[src/rtl/mmio_periph_bank.sv]
// Memory-mapped peripheral bank: output registers, a prescaled delay timer with
// sticky expiry, and a synchronised switch port with rising-edge capture.
module mmio_periph_bank #(
  parameter int         DATA_W   = 16,
  parameter int         NUM_REGS = 4,
  parameter logic [3:0] BASE_REG = 4'h1,
  parameter logic [3:0] BASE_TMR = 4'h3,
  parameter logic [3:0] BASE_SW  = 4'h4,
  parameter int         PRESCALE = 1
) (
  input  logic                         Clock,
  input  logic                         Resetn,
  input  logic [15:0]                  ADDR,
  input  logic [DATA_W-1:0]            DOUT,
  input  logic                         W,
  input  logic [DATA_W-1:0]            SW_IN,
  output logic [DATA_W-1:0]            RDATA,
  output logic                         HIT,
  output logic [NUM_REGS*DATA_W-1:0]   REG_Q,
  output logic                         TMR_IRQ
);

  localparam int PW = (PRESCALE > 1) ? $clog2(PRESCALE) : 1;

  logic [3:0] region;
  logic [3:0] offset;
  logic       unusedAddrBits;
  logic       regWr;
  logic       tmrWr;
  logic       swWr;

  assign region         = ADDR[15:12];
  assign offset         = ADDR[3:0];
  assign unusedAddrBits = ^ADDR[11:4];
  assign regWr          = W && (region == BASE_REG);
  assign tmrWr          = W && (region == BASE_TMR);
  assign swWr           = W && (region == BASE_SW);

  logic [DATA_W-1:0] bank_q [NUM_REGS];

  always_ff @(posedge Clock or negedge Resetn) begin
    if (!Resetn) begin
      for (int k = 0; k < NUM_REGS; k++) bank_q[k] <= '0;
    end else begin
      for (int k = 0; k < NUM_REGS; k++) begin
        if (regWr && (offset == 4'(k))) bank_q[k] <= DOUT;
      end
    end
  end

  always_comb begin
    REG_Q = '0;
    for (int k = 0; k < NUM_REGS; k++) REG_Q[k*DATA_W +: DATA_W] = bank_q[k];
  end

  logic [DATA_W-1:0] load_q,    load_d;
  logic [DATA_W-1:0] count_q,   count_d;
  logic [1:0]        ctrl_q,    ctrl_d;
  logic [PW-1:0]     presc_q,   presc_d;
  logic              run_q,     run_d;
  logic              expired_q, expired_d;
  logic              tick;
  logic              expire;

  // Priority is deliberate: an expiry beats a STATUS clear, and a LOAD write
  // beats the tick for count while the expiry still marks expired.
  always_comb begin
    load_d    = load_q;
    count_d   = count_q;
    ctrl_d    = ctrl_q;
    presc_d   = presc_q;
    run_d     = run_q;
    expired_d = expired_q;
    tick      = 1'b0;
    expire    = 1'b0;

    if (ctrl_q[0] && run_q) begin
      if (presc_q == PW'(PRESCALE - 1)) begin
        presc_d = '0;
        tick    = 1'b1;
      end else begin
        presc_d = presc_q + PW'(1);
      end
    end

    if (tick && (count_q != '0)) begin
      if (count_q == DATA_W'(1)) begin
        expire = 1'b1;
        if (ctrl_q[1]) begin
          count_d = load_q;
        end else begin
          count_d = '0;
          run_d   = 1'b0;
        end
      end else begin
        count_d = count_q - DATA_W'(1);
      end
    end

    if (tmrWr && (offset == 4'd2) && DOUT[0]) expired_d = 1'b0;
    if (expire) expired_d = 1'b1;

    if (tmrWr && (offset == 4'd1)) ctrl_d = DOUT[1:0];

    if (tmrWr && (offset == 4'd0)) begin
      load_d  = DOUT;
      count_d = DOUT;
      presc_d = '0;
      run_d   = 1'b1;
    end
  end

  always_ff @(posedge Clock or negedge Resetn) begin
    if (!Resetn) begin
      load_q    <= '0;
      count_q   <= '0;
      ctrl_q    <= '0;
      presc_q   <= '0;
      run_q     <= 1'b0;
      expired_q <= 1'b0;
    end else begin
      load_q    <= load_d;
      count_q   <= count_d;
      ctrl_q    <= ctrl_d;
      presc_q   <= presc_d;
      run_q     <= run_d;
      expired_q <= expired_d;
    end
  end

  assign TMR_IRQ = expired_q;

  logic [DATA_W-1:0] sync1_q;
  logic [DATA_W-1:0] swS_q;
  logic [DATA_W-1:0] swEdge_q, swEdge_d;
  logic [DATA_W-1:0] swRise;
  logic [DATA_W-1:0] swClr;

  // The rise is seen one stage early so the edge bit lands with sw_s itself.
  assign swRise = sync1_q & ~swS_q;
  assign swClr  = (swWr && (offset == 4'd1)) ? DOUT : '0;

  always_comb begin
    swEdge_d = (swEdge_q & ~swClr) | swRise;
  end

  always_ff @(posedge Clock or negedge Resetn) begin
    if (!Resetn) begin
      sync1_q  <= '0;
      swS_q    <= '0;
      swEdge_q <= '0;
    end else begin
      sync1_q  <= SW_IN;
      swS_q    <= sync1_q;
      swEdge_q <= swEdge_d;
    end
  end

  logic [DATA_W-1:0] rdata_q, rdata_d;
  logic              hit_q,   hit_d;

  always_comb begin
    rdata_d = '0;
    hit_d   = 1'b0;
    if (region == BASE_REG) begin
      hit_d = 1'b1;
      for (int k = 0; k < NUM_REGS; k++) begin
        if (offset == 4'(k)) rdata_d = bank_q[k];
      end
    end else if (region == BASE_TMR) begin
      hit_d = 1'b1;
      case (offset)
        4'd0:    rdata_d = load_q;
        4'd1:    rdata_d[1:0] = ctrl_q;
        4'd2:    rdata_d[0] = expired_q;
        4'd3:    rdata_d = count_q;
        default: rdata_d = '0;
      endcase
    end else if (region == BASE_SW) begin
      hit_d = 1'b1;
      case (offset)
        4'd0:    rdata_d = swS_q;
        4'd1:    rdata_d = swEdge_q;
        default: rdata_d = '0;
      endcase
    end
  end

  always_ff @(posedge Clock or negedge Resetn) begin
    if (!Resetn) begin
      rdata_q <= '0;
      hit_q   <= 1'b0;
    end else begin
      rdata_q <= rdata_d;
      hit_q   <= hit_d;
    end
  end

  assign RDATA = rdata_q;
  assign HIT   = hit_q;

endmodule

[config.mk]
export PLATFORM = asap7
export DESIGN_NAME = mmio_periph_bank
export DESIGN_NICKNAME = d
export VERILOG_FILES = /design/src/rtl/mmio_periph_bank.sv
export SDC_FILE = /design/constraint.sdc
export NUM_CORES = 1
export LEC_CHECK = 0
export ABC_AREA = 0
export BUFFER_PORTS_ARGS = -buffer_cell BUFx2_ASAP7_75t_R
export CAP_MARGIN = 40
export CORE_MARGIN = 1
export CORE_UTILIZATION = 40
export CORNER = TC
export CTS_BUF_LIST = BUFx4_ASAP7_75t_R BUFx8_ASAP7_75t_R
export CTS_CLUSTER_DIAMETER = 8
export DETAILED_ROUTE_END_ITERATION = 10
export GPL_ROUTABILITY_DRIVEN = 0
export GPL_TIMING_DRIVEN = 1
export SETUP_SLACK_MARGIN = 40.0
export SKIP_CTS_REPAIR_TIMING = 1
export SYNTH_ARGS = -nofsm -noshare
export SYNTH_HDL_FRONTEND = slang
export SYNTH_SLANG_ARGS = --single-unit
[constraint.sdc]
# times in ps, capacitances in fF
create_clock -name Clock -period 310 [get_ports Clock]
set_input_delay 46.5 -clock Clock [delete_from_list [all_inputs] [get_ports Clock]]
set_output_delay 46.5 -clock Clock [all_outputs]
set_load 1 [all_outputs]
==> impl_results.md, run 1 <==
- Status: completed
- Final WL: 2890 um
- Clock Tree Root: BUFx4
- Wirelength per Cell: 2.26 um
- GR Util All Layers: 0.0944
- Pwr dens: 9490 nW/um^2
- Critical Path End: count_q[10]
- Filler cells: 1586
- Relative slew slack: 0.648
- Post-placement cell count: 1171
- Post-synthesis compound-gate area fraction: 0.255
- PortBufs: 124
- CP arrival: about 350 ps
- Worst setup path start: count_q[7]
- Area Overhead vs Synth: 26.9%
- Routed Antenna Nets: 0
- Mapped Cells: 755
- Skew final: 5.41 ps
- HP Class: in2reg
- Clock transition at the registers of the reported paths: 18 ps
- Die Ht: 19.2 um
- Commonest non-fill, non-tap cell in the layout: BUFx2
- CTS Sinks: 165
- Vias in the first global route: 7798
- Endpoints failing hold: 0
- Initial DRC count: 196
- Critical-path maximum fanout: 12
- Mean post-synth cell area: 0.156 um^2
- Final setup viols: 0
- 1st-pass router iterations: 4
- Htree depth: 4
- Startpoint Class: flop
- Diode count: 0
- Final Worst Setup Slack: 24.2 ps
- Simple-Gate Fraction of Synth Area: 0.115
- Unrepaired setup endpoints after global routing: true
- DP Area: 139 um^2
- Die width: 19.2 um
- Latest clock arrival within the worst-skew pair: ~81 ps
- R2R Setup Slk: 24 ps
- Max-slew violations: 0
- Largest net degree at the start of global routing: 54
- First-pass GRT wire length: between 4000 and 5000 um
- Netlist cell types: 34
- Nets: about 1.2k
- Starting Density: 0.405
- Remaining Overflow, GRT: 0
- Post-placement worst setup slack: approximately 12 ps
- Fin Setup TNS: 0 ps
- Mapped cell area: about 120 um^2
- Yosys reg bits: 165
- Fin crit share: 0.922
- Largest family of logic cells by synthesized area: compound AO/OA/AOI/OAI gates
- Vias per cell: 6.99
- Num CTS Buffers: 17
- XOR/XNOR Fraction of Synth Area: 0.0163
- R2r startpoint: count_q[7]
- Crit path time final: roughly 290 ps
- Critical path type: reg2reg
- Peak supply drop: 3.15 mV
- Adder-cell share of the synthesized area: 0
- Maximum capacitance violations: 0
- Final instance area: 150 um^2
- Most frequent cells in the layout: 190 x BUFx2, 165 x DFFASRHQNx1, 165 x TIEHIx1
- Syn. warnings: 1
- Ratio of cells with drive above 1 in the final layout: 0.329
- Drt drc: 0
- Post-synthesis sequential area ratio: 0.530
- CTS tree: built
- Core footprint: around 290 um^2
- Io pins: 133
- CTS Buffer Depth: 2
- Leading area contributor after synthesis: DFFASRHQNx1
- Main area contributors after synthesis: DFFASRHQNx1 53%, AO21x1 6.4%, OAI22x1 5.1%
- Critical path endpoint category: flop
- F_max: between 3000 and 4000 MHz
- Die footprint: 368 um^2
- FF-to-FF path depth: 5
- Final Non-Filler Cells: ~1.3k
- CP required: 369 ps
- Routed via count: 8933
- FF-to-FF End: count_q[10]
- Final HPWL DP: roughly 2000 um
- # rows: 63
- Hold Worst Slack: 7.81 ps
- Pleak: 121 nW
- Yosys top cell area share: 0.530
- Slew at the pin closest to its max-slew limit: around 110 ps
==> layout make-up <==
cell class	count	area (um^2)	area share
clock buffers	22	3.78	0.0252
clock inverters	10	1.06	0.00711
inverters	124	5.42	0.0362
multi-input cells	418	46.1	0.308
flip-flops and latches	165	62.5	0.418
well taps	126	3.67	0.0245
tie cells	165	7.22	0.0482
repair buffers	248	19.9	0.133
==> metal layers <==
metal	vias to the layer above	GRT usage	routed length, um
M1	3181	-	-
M2	5111	0.227	1110
M3	556	0.189	1430
M4	85	0.0207	265
M5	0	0.0273	80
M6	0	0	0
M7	-	0	0
==> logic make-up after synthesis <==
group / Yosys count
AOI/OAI and AO/OA: 261
other: 1
xor gates and xnor gates: 12
buffers and inverters: 173
and+or+nand+nor: 143
DFF: 165
==> Yosys cell counts <==
master         n
AND2x2         6
AND3x1        15
AND3x2         1
AND4x1         4
AND4x2         8
AND5x1         2
AND5x2         2
AO21x1        86
AO221x1        3
AO22x1         1
AO32x1         8
AOI21x1       34
AOI22x1       14
BUFx2         25
BUFx3         15
BUFx4f         1
BUFx6f         8
DFFASRHQNx1  165
INVx1        124
NAND2x1       32
NAND3x2        1
NOR2x1        55
OA211x2       23
OA21x2        25
OA222x2       14
OAI21x1       12
OAI22x1       41
OR2x2          4
OR3x1          9
OR3x2          1
OR4x1          3
TIEHIx1        1
XNOR2x2        5
XOR2x2         7
==> report_power, final <==
| part | internal (mW) | switching, mW | leakage (nW) | total (mW) |
|---|---|---|---|---|
| combinational | 0.160 | 0.161 | 84.3 | 0.321 |
| clock | 0.248 | 0.237 | 6.10 | 0.485 |
| sequential | 0.575 | 0.0396 | 30.6 | 0.614 |
| total | 0.982 | 0.438 | 121 | 1.42 |
==> critical path, cell delays in order, from the launching register on <==
cell and delay, ps:
DFFASRHQNx1 63, AND4x2 53, AND5x2 54, NAND3x2 27
OA211x2 46, OAI22x1 15
==> sequential cells by signal, summed over array words and instances (netlist names) <==
name      count
HIT           1
RDATA        16
REG_Q        64
TMR_IRQ       1
count_q      16
ctrl_q        2
load_q       16
run_q         1
swEdge_q     16
swS_q        16
sync1_q      16
==> through the flow <==
stage | power [mW] | utilization
2_1_floorplan | 0.830 | -
3_3_place_gp | 0.927 | 0.477
3_5_place_dp | 0.930 | 0.477
4_1_cts | 1.41 | 0.494
5_1_grt | 1.46 | 0.514
6_report | 1.42 | 0.514
==> worst min path at each step <==
| stage | to | cells after the start | slack, ps | from |
|---|---|---|---|---|
| after global placement | swS_q[9] | 1 | 49 | sync1_q[9] |
| after floorplan | HIT | 0 | 25 | Resetn |
| final | REG_Q[16] | 3 | 8 | W |
| after global routing | REG_Q[16] | 3 | 3 | W |
| after detailed placement | swS_q[12] | 1 | 49 | sync1_q[12] |
| after CTS | sync1_q[12] | 1 | -39 | SW_IN[12] |
Power figures use the tool's default switching activity.
==> run 2, diff against run 1 <==
--- a/config.mk
+++ b/config.mk
@@ -16,7 +16,7 @@
 export DETAILED_ROUTE_END_ITERATION = 10
 export GPL_ROUTABILITY_DRIVEN = 0
 export GPL_TIMING_DRIVEN = 1
-export SETUP_SLACK_MARGIN = 40.0
+export SETUP_SLACK_MARGIN = 20.0
 export SKIP_CTS_REPAIR_TIMING = 1
 export SYNTH_ARGS = -nofsm -noshare
 export SYNTH_HDL_FRONTEND = slang
==> impl_results.md, run 2 (same netlist as run 1, synthesis figures left out) <==
- Io pins: 133 (unchanged)
- Vias per cell: 6.89 (-1.4%)
- Post-placement worst setup slack: 12.3 ps (-0.0548 ps)
- Critical-path maximum fanout: 6 (-6)
- Fin Setup TNS: 0 ps (unchanged)
- Maximum capacitance violations: 0 (unchanged)
- CTS tree: built
- Slew at the pin closest to its max-slew limit: 272 ps (+160 ps)
- Latest clock arrival within the worst-skew pair: 81 ps (about the same)
- Final Worst Setup Slack: 23.2 ps (-0.948 ps)
- 1st-pass router iterations: 4 (unchanged)
- M4 WL: 239 um (-9.8%)
- Slowest stage delay, CP: 66 ps (+3 ps)
- Final WL: 2830 um (-1.8%)
- Startpoint Class: flop
- Skew final: 5.44 ps (+0.0261 ps)
- CTS Sinks: 165 (unchanged)
- Peak supply drop: 3.56 mV (+13%)
- Largest net degree at the start of global routing: 125 (+130%)
- Most frequent cells in the layout: 187 x BUFx2, 165 x DFFASRHQNx1, 165 x TIEHIx1
- Core footprint: 291 um^2 (unchanged)
- # rows: 63 (unchanged)
- Unrepaired setup endpoints after global routing: false
- Power, Total: 1.40 mW (-1.3%)
- CP max-delay cell: DFFASRHQNx1
- Max-slew violations: 0 (unchanged)
- Endpoints failing hold: 0 (unchanged)
- Remaining Overflow, GRT: 0 (unchanged)
- Crit path time final: 287 ps (+0.948 ps)
- Vias in the first global route: 7613 (-2.4%)
- First-pass GRT wire length: 4250 um (-0.45%)
- Initial DRC count: 314 (+60%)
- Critical path endpoint category: flop
- Final HPWL DP: 2040 um (+1.0%)
- Crit path cell chain: AND4x2 > BUFx3 > AND5x1 > XOR2x2 > OA211x2 > OAI21x1
- Area Overhead vs Synth: 26.3%
- Die footprint: 368 um^2 (unchanged)
- Routed Antenna Nets: 0 (unchanged)
- Pleak: 121 nW (-0.19%)
- Nets: 1186 (-0.34%)
- Final setup viols: 0 (unchanged)
- CP required: 371 ps (about the same)
- PortBufs: 124 (unchanged)
- Status: completed
- DP Area: 140 um^2 (+0.39%)
- Drt drc: 0 (unchanged)
- Commonest non-fill, non-tap cell in the layout: BUFx2
- Starting Density: 0.405 (unchanged)
- Max FFs per register: 64 (unchanged)
- Num CTS Buffers: 17 (unchanged)
- HP Class: in2reg
- CP arrival: 347 ps (+2 ps)
- Wirelength per Cell: 2.22 um (-1.5%)
- Critical path type: reg2reg
- Die width: 19.2 um (unchanged)
- Filler cells: 1640 (+3.4%)
- Ratio of cells with drive above 1 in the final layout: 0.329 (about the same)
- Final instance area: 149 um^2 (-0.49%)
- Die Ht: 19.2 um (unchanged)
- GR Util All Layers: 0.0938 (-0.000594)
- Routed via count: 8776 (-1.8%)
- Fin crit share: 0.925 (+0.00306)
- Relative slew slack: 0.149 (-0.500)
- Diode count: 0 (unchanged)
- M3 WL post-DR: 1400 um (-1.9%)
- M2 Wirelength: 1120 um (+0.27%)
- F_max: 3490 MHz (-0.33%)
- Clock transition at the registers of the reported paths: 19 ps (about the same)
- Pwr dens: 9410 nW/um^2 (-0.82%)
- Clock Tree Root: BUFx4
- Htree depth: 4 (unchanged)
- CTS Buffer Depth: 2 (unchanged)
run 2: cell count changes in the layout (fill, tap and decap cells not counted), sizes merged:
cell	change
BUF	-5
INV	+3
AOI21	-1
AO21	-1
run 2: metrics by stage:
step / util / instances / hold slack (ps)
floorplan: - / 919 / 25.3
global placement: 0.479 / 1177 / 49.0
detailed placement: 0.479 / 1177 / 50.0
CTS: 0.495 / 1209 / -39.1
global route: 0.512 / 1274 / 0.292
finish: 0.512 / 1274 / 6.06
run 2: final cells by class:
class                   count  area (um^2)  share of cell area
clock buffers              19         3.25              0.0218
clock inverters            13         1.41             0.00949
inverters                 124         5.42              0.0364
multi-input cells         416         45.6               0.306
flip-flops and latches    165         62.5               0.420
well taps                 126         3.67              0.0247
tie cells                 165         7.22              0.0484
repair buffers            246         19.9               0.133
run 2: worst max-delay path: cells and delay by family, from the launching register on:
family	cells	cell delay (ps)
and+or+nand+nor	2	95
buffers and inverters	1	26
AOI/OAI and AO/OA	2	53
xor gates and xnor gates	1	28
DFF	1	66
run 2: path summary, 6_finish.rpt:
check / startpoint / to / slack (ps) / depth (start not counted)
setup / recovery: count_q[5] / count_q[14] / 23 / 6
hold / removal: DOUT[4] / REG_Q[4] / 6 / 2
setup reg to reg: count_q[5] / count_q[14] / 23 / 6
hold reg to reg: sync1_q[8] / swS_q[8] / 45 / 1
max in group asynchronous: Resetn / load_q[10] / 210 / 3
min in group asynchronous: Resetn / swEdge_q[15] / 7 / 3
run 2: metal layers:
layer | part of all wire | GRT usage | up-vias
M4 | 0.084 | 0.0223 | 94
M3 | 0.49 | 0.185 | 517
M1 | - | - | 3169
M5 | 0.028 | 0.0240 | 2
M7 | 0 | 0 | -
M6 | 0 | 0 | 0
M2 | 0.39 | 0.229 | 4994
run 2: where the power goes:
group          internal (mW)  total [mW]  switching [mW]
clock network          0.223       0.472           0.249
registers              0.575       0.615          0.0401
logic                  0.158       0.315           0.157
total                  0.955        1.40           0.446
==> run 3, diff against run 2 <==
--- a/config.mk
+++ b/config.mk
@@ -9,7 +9,7 @@
 export BUFFER_PORTS_ARGS = -buffer_cell BUFx2_ASAP7_75t_R
 export CAP_MARGIN = 40
 export CORE_MARGIN = 1
-export CORE_UTILIZATION = 40
+export CORE_UTILIZATION = 25
 export CORNER = TC
 export CTS_BUF_LIST = BUFx4_ASAP7_75t_R BUFx8_ASAP7_75t_R
 export CTS_CLUSTER_DIAMETER = 8
==> impl_results.md, run 3 (same netlist as run 1, synthesis figures left out) <==
- Post-placement worst setup slack: 5.50 ps (-6.76 ps)
- Max-slew violations: 0 (unchanged)
- Hold Worst Slack: 6.83 ps (+0.767 ps)
- Core Util, Final: 0.316 (-0.196)
- Final instance area: 148 um^2 (-0.92%)
- Area Overhead vs Synth: 25.1%
- Drt drc: 0 (unchanged)
- Critical path type: reg2reg
- DP Area: 140 um^2 (+0.48%)
- Wirelength per Cell: 2.45 um (+10%)
- Die Ht: 23.7 um (+24%)
- Die footprint: 563 um^2 (+53%)
- Remaining Overflow, GRT: 0 (unchanged)
- Final Worst Setup Slack: 27.6 ps (+4.37 ps)
- CTS Sinks: 165 (unchanged)
- R2R Setup Slk: 28 ps (+4 ps)
- Die width: 23.7 um (+24%)
- M2 Wirelength: 1200 um (+7.5%)
- CTS Buffer Depth: 2 (unchanged)
- Max FFs per register: 64 (unchanged)
- Final Non-Filler Cells: 1274 (unchanged)
- Routed Antenna Nets: 0 (unchanged)
- Nets: 1152 (-2.9%)
- Final setup viols: 0 (unchanged)
- Clock Tree Root: BUFx8
- Vias per cell: 6.86 (-0.44%)
- Pleak: 118 nW (-2.0%)
- Largest net degree at the start of global routing: 60 (-52%)
- Status: completed
- Critical-path maximum fanout: 12 (+6)
- Power, Total: 1.41 mW (+0.54%)
- Routed via count: 8737 (-0.44%)
- Critical Path End: count_q[13]
- Unrepaired setup endpoints after global routing: false
- Final HPWL DP: 2310 um (+13%)
- Fin crit share: 0.911 (-0.0141)
- R2r startpoint: count_q[10]
- Diode count: 0 (unchanged)
- Initial DRC count: 196 (-38%)
- Clock transition at the registers of the reported paths: 19 ps (about the same)
- M4 WL: 278 um (+16%)
- F_max: 3540 MHz (+1.5%)
- Final WL: 3120 um (+10%)
- Core footprint: 468 um^2 (+61%)
- Latest clock arrival within the worst-skew pair: 67 ps (-14 ps)
- Vias in the first global route: 7956 (+4.5%)
- CP arrival: 328 ps (-19 ps)
- Endpoints failing hold: 0 (unchanged)
- Most frequent cells in the layout: 165 x DFFASRHQNx1, 165 x TIEHIx1, 156 x BUFx2
- Starting Density: 0.252 (-0.153)
- HP Class: in2async
- Io pins: 133 (unchanged)
- FF-to-FF path depth: 6 (unchanged)
- Crit path time final: 282 ps (-4.37 ps)
- CP required: 356 ps (-15 ps)
- CTS tree: built
- Maximum capacitance violations: 0 (unchanged)
- Startpoint Class: flop
- Peak supply drop: 3.34 mV (-6.2%)
- Ratio of cells with drive above 1 in the final layout: 0.309 (-0.0205)
- 1st-pass router iterations: 5 (+1)
- Critical path endpoint category: flop
- Htree depth: 4 (unchanged)
- # rows: 80 (+27%)
- Post-placement cell count: 1206 (+2.5%)
- Relative slew slack: 0.642 (+0.493)
- Slew at the pin closest to its max-slew limit: 115 ps (-158 ps)
- First-pass GRT wire length: 4630 um (+9.0%)
- Pwr dens: 9550 nW/um^2 (+1.5%)
- Num CTS Buffers: 17 (unchanged)
- GR Util All Layers: 0.0675 (-0.0264)
- M3 WL post-DR: 1520 um (+8.5%)
- PortBufs: 124 (unchanged)
- Worst setup path start: count_q[10]
- FF-to-FF End: count_q[13]
- Skew final: 5.34 ps (-0.0983 ps)
- Fin Setup TNS: 0 ps (unchanged)
==> run 3: cell types whose count changed in the layout (fill, tap and decap cells not counted) <==
cell / previous run / this run
INVx4: 4 / 2
BUFx3: 41 / 36
INVx5: 3 / 1
BUFx2: 187 / 156
BUFx6f: 16 / 18
INVx3: 2 / 3
BUFx8: 18 / 20
INVx2: 1 / 3
INVx6: 2 / 1
==> run 3: final cells by class <==
| class | count | area (um^2) |
|---|---|---|
| fillers | 2205 | 320 |
| flip-flops and latches | 165 | 62.5 |
| multi-input cells | 416 | 45.6 |
| repair buffers | 212 | 17.5 |
| tie cells | 165 | 7.22 |
| inverters | 124 | 5.42 |
| well taps | 160 | 4.67 |
| clock buffers | 21 | 3.60 |
| clock inverters | 11 | 1.11 |
==> run 3: power by group <==
part / switching (mW) / leakage, nW / total [mW] / internal [mW]
clock network: 0.244 / 5.91 / 0.483 / 0.239
logic: 0.159 / 81.9 / 0.312 / 0.153
registers: 0.0401 / 30.6 / 0.615 / 0.575
total: 0.442 / 118 / 1.41 / 0.967
==> run 3: how the worst min path moves through the flow <==
stage / slack [ps] / start / cells past startpoint / to
floorplan: 25 / Resetn / 0 / HIT
global placement: 50 / sync1_q[4] / 1 / swS_q[4]
detailed placement: 50 / sync1_q[1] / 1 / swS_q[1]
CTS: -23 / SW_IN[13] / 1 / sync1_q[13]
global route: 4 / DOUT[7] / 2 / REG_Q[55]
finish: 7 / Resetn / 2 / sync1_q[13]
==> run 3: per-layer routing <==
metal / vias up / part of all wire / global-route usage
M6: 0 / 0 / 0
M4: 116 / 0.089 / 0.0218
M1: 3101 / - / -
M2: 4991 / 0.38 / 0.151
M7: - / 0 / 0
M3: 529 / 0.49 / 0.135
M5: 0 / 0.041 / 0.0236
==> run 3: critical path: stages (launching register included) <==
cell	delay, ps
DFFASRHQNx1	62
AND3x2	40
AND3x2	40
BUFx3	29
NAND3x2	26
OA211x2	46
OAI21x1	14
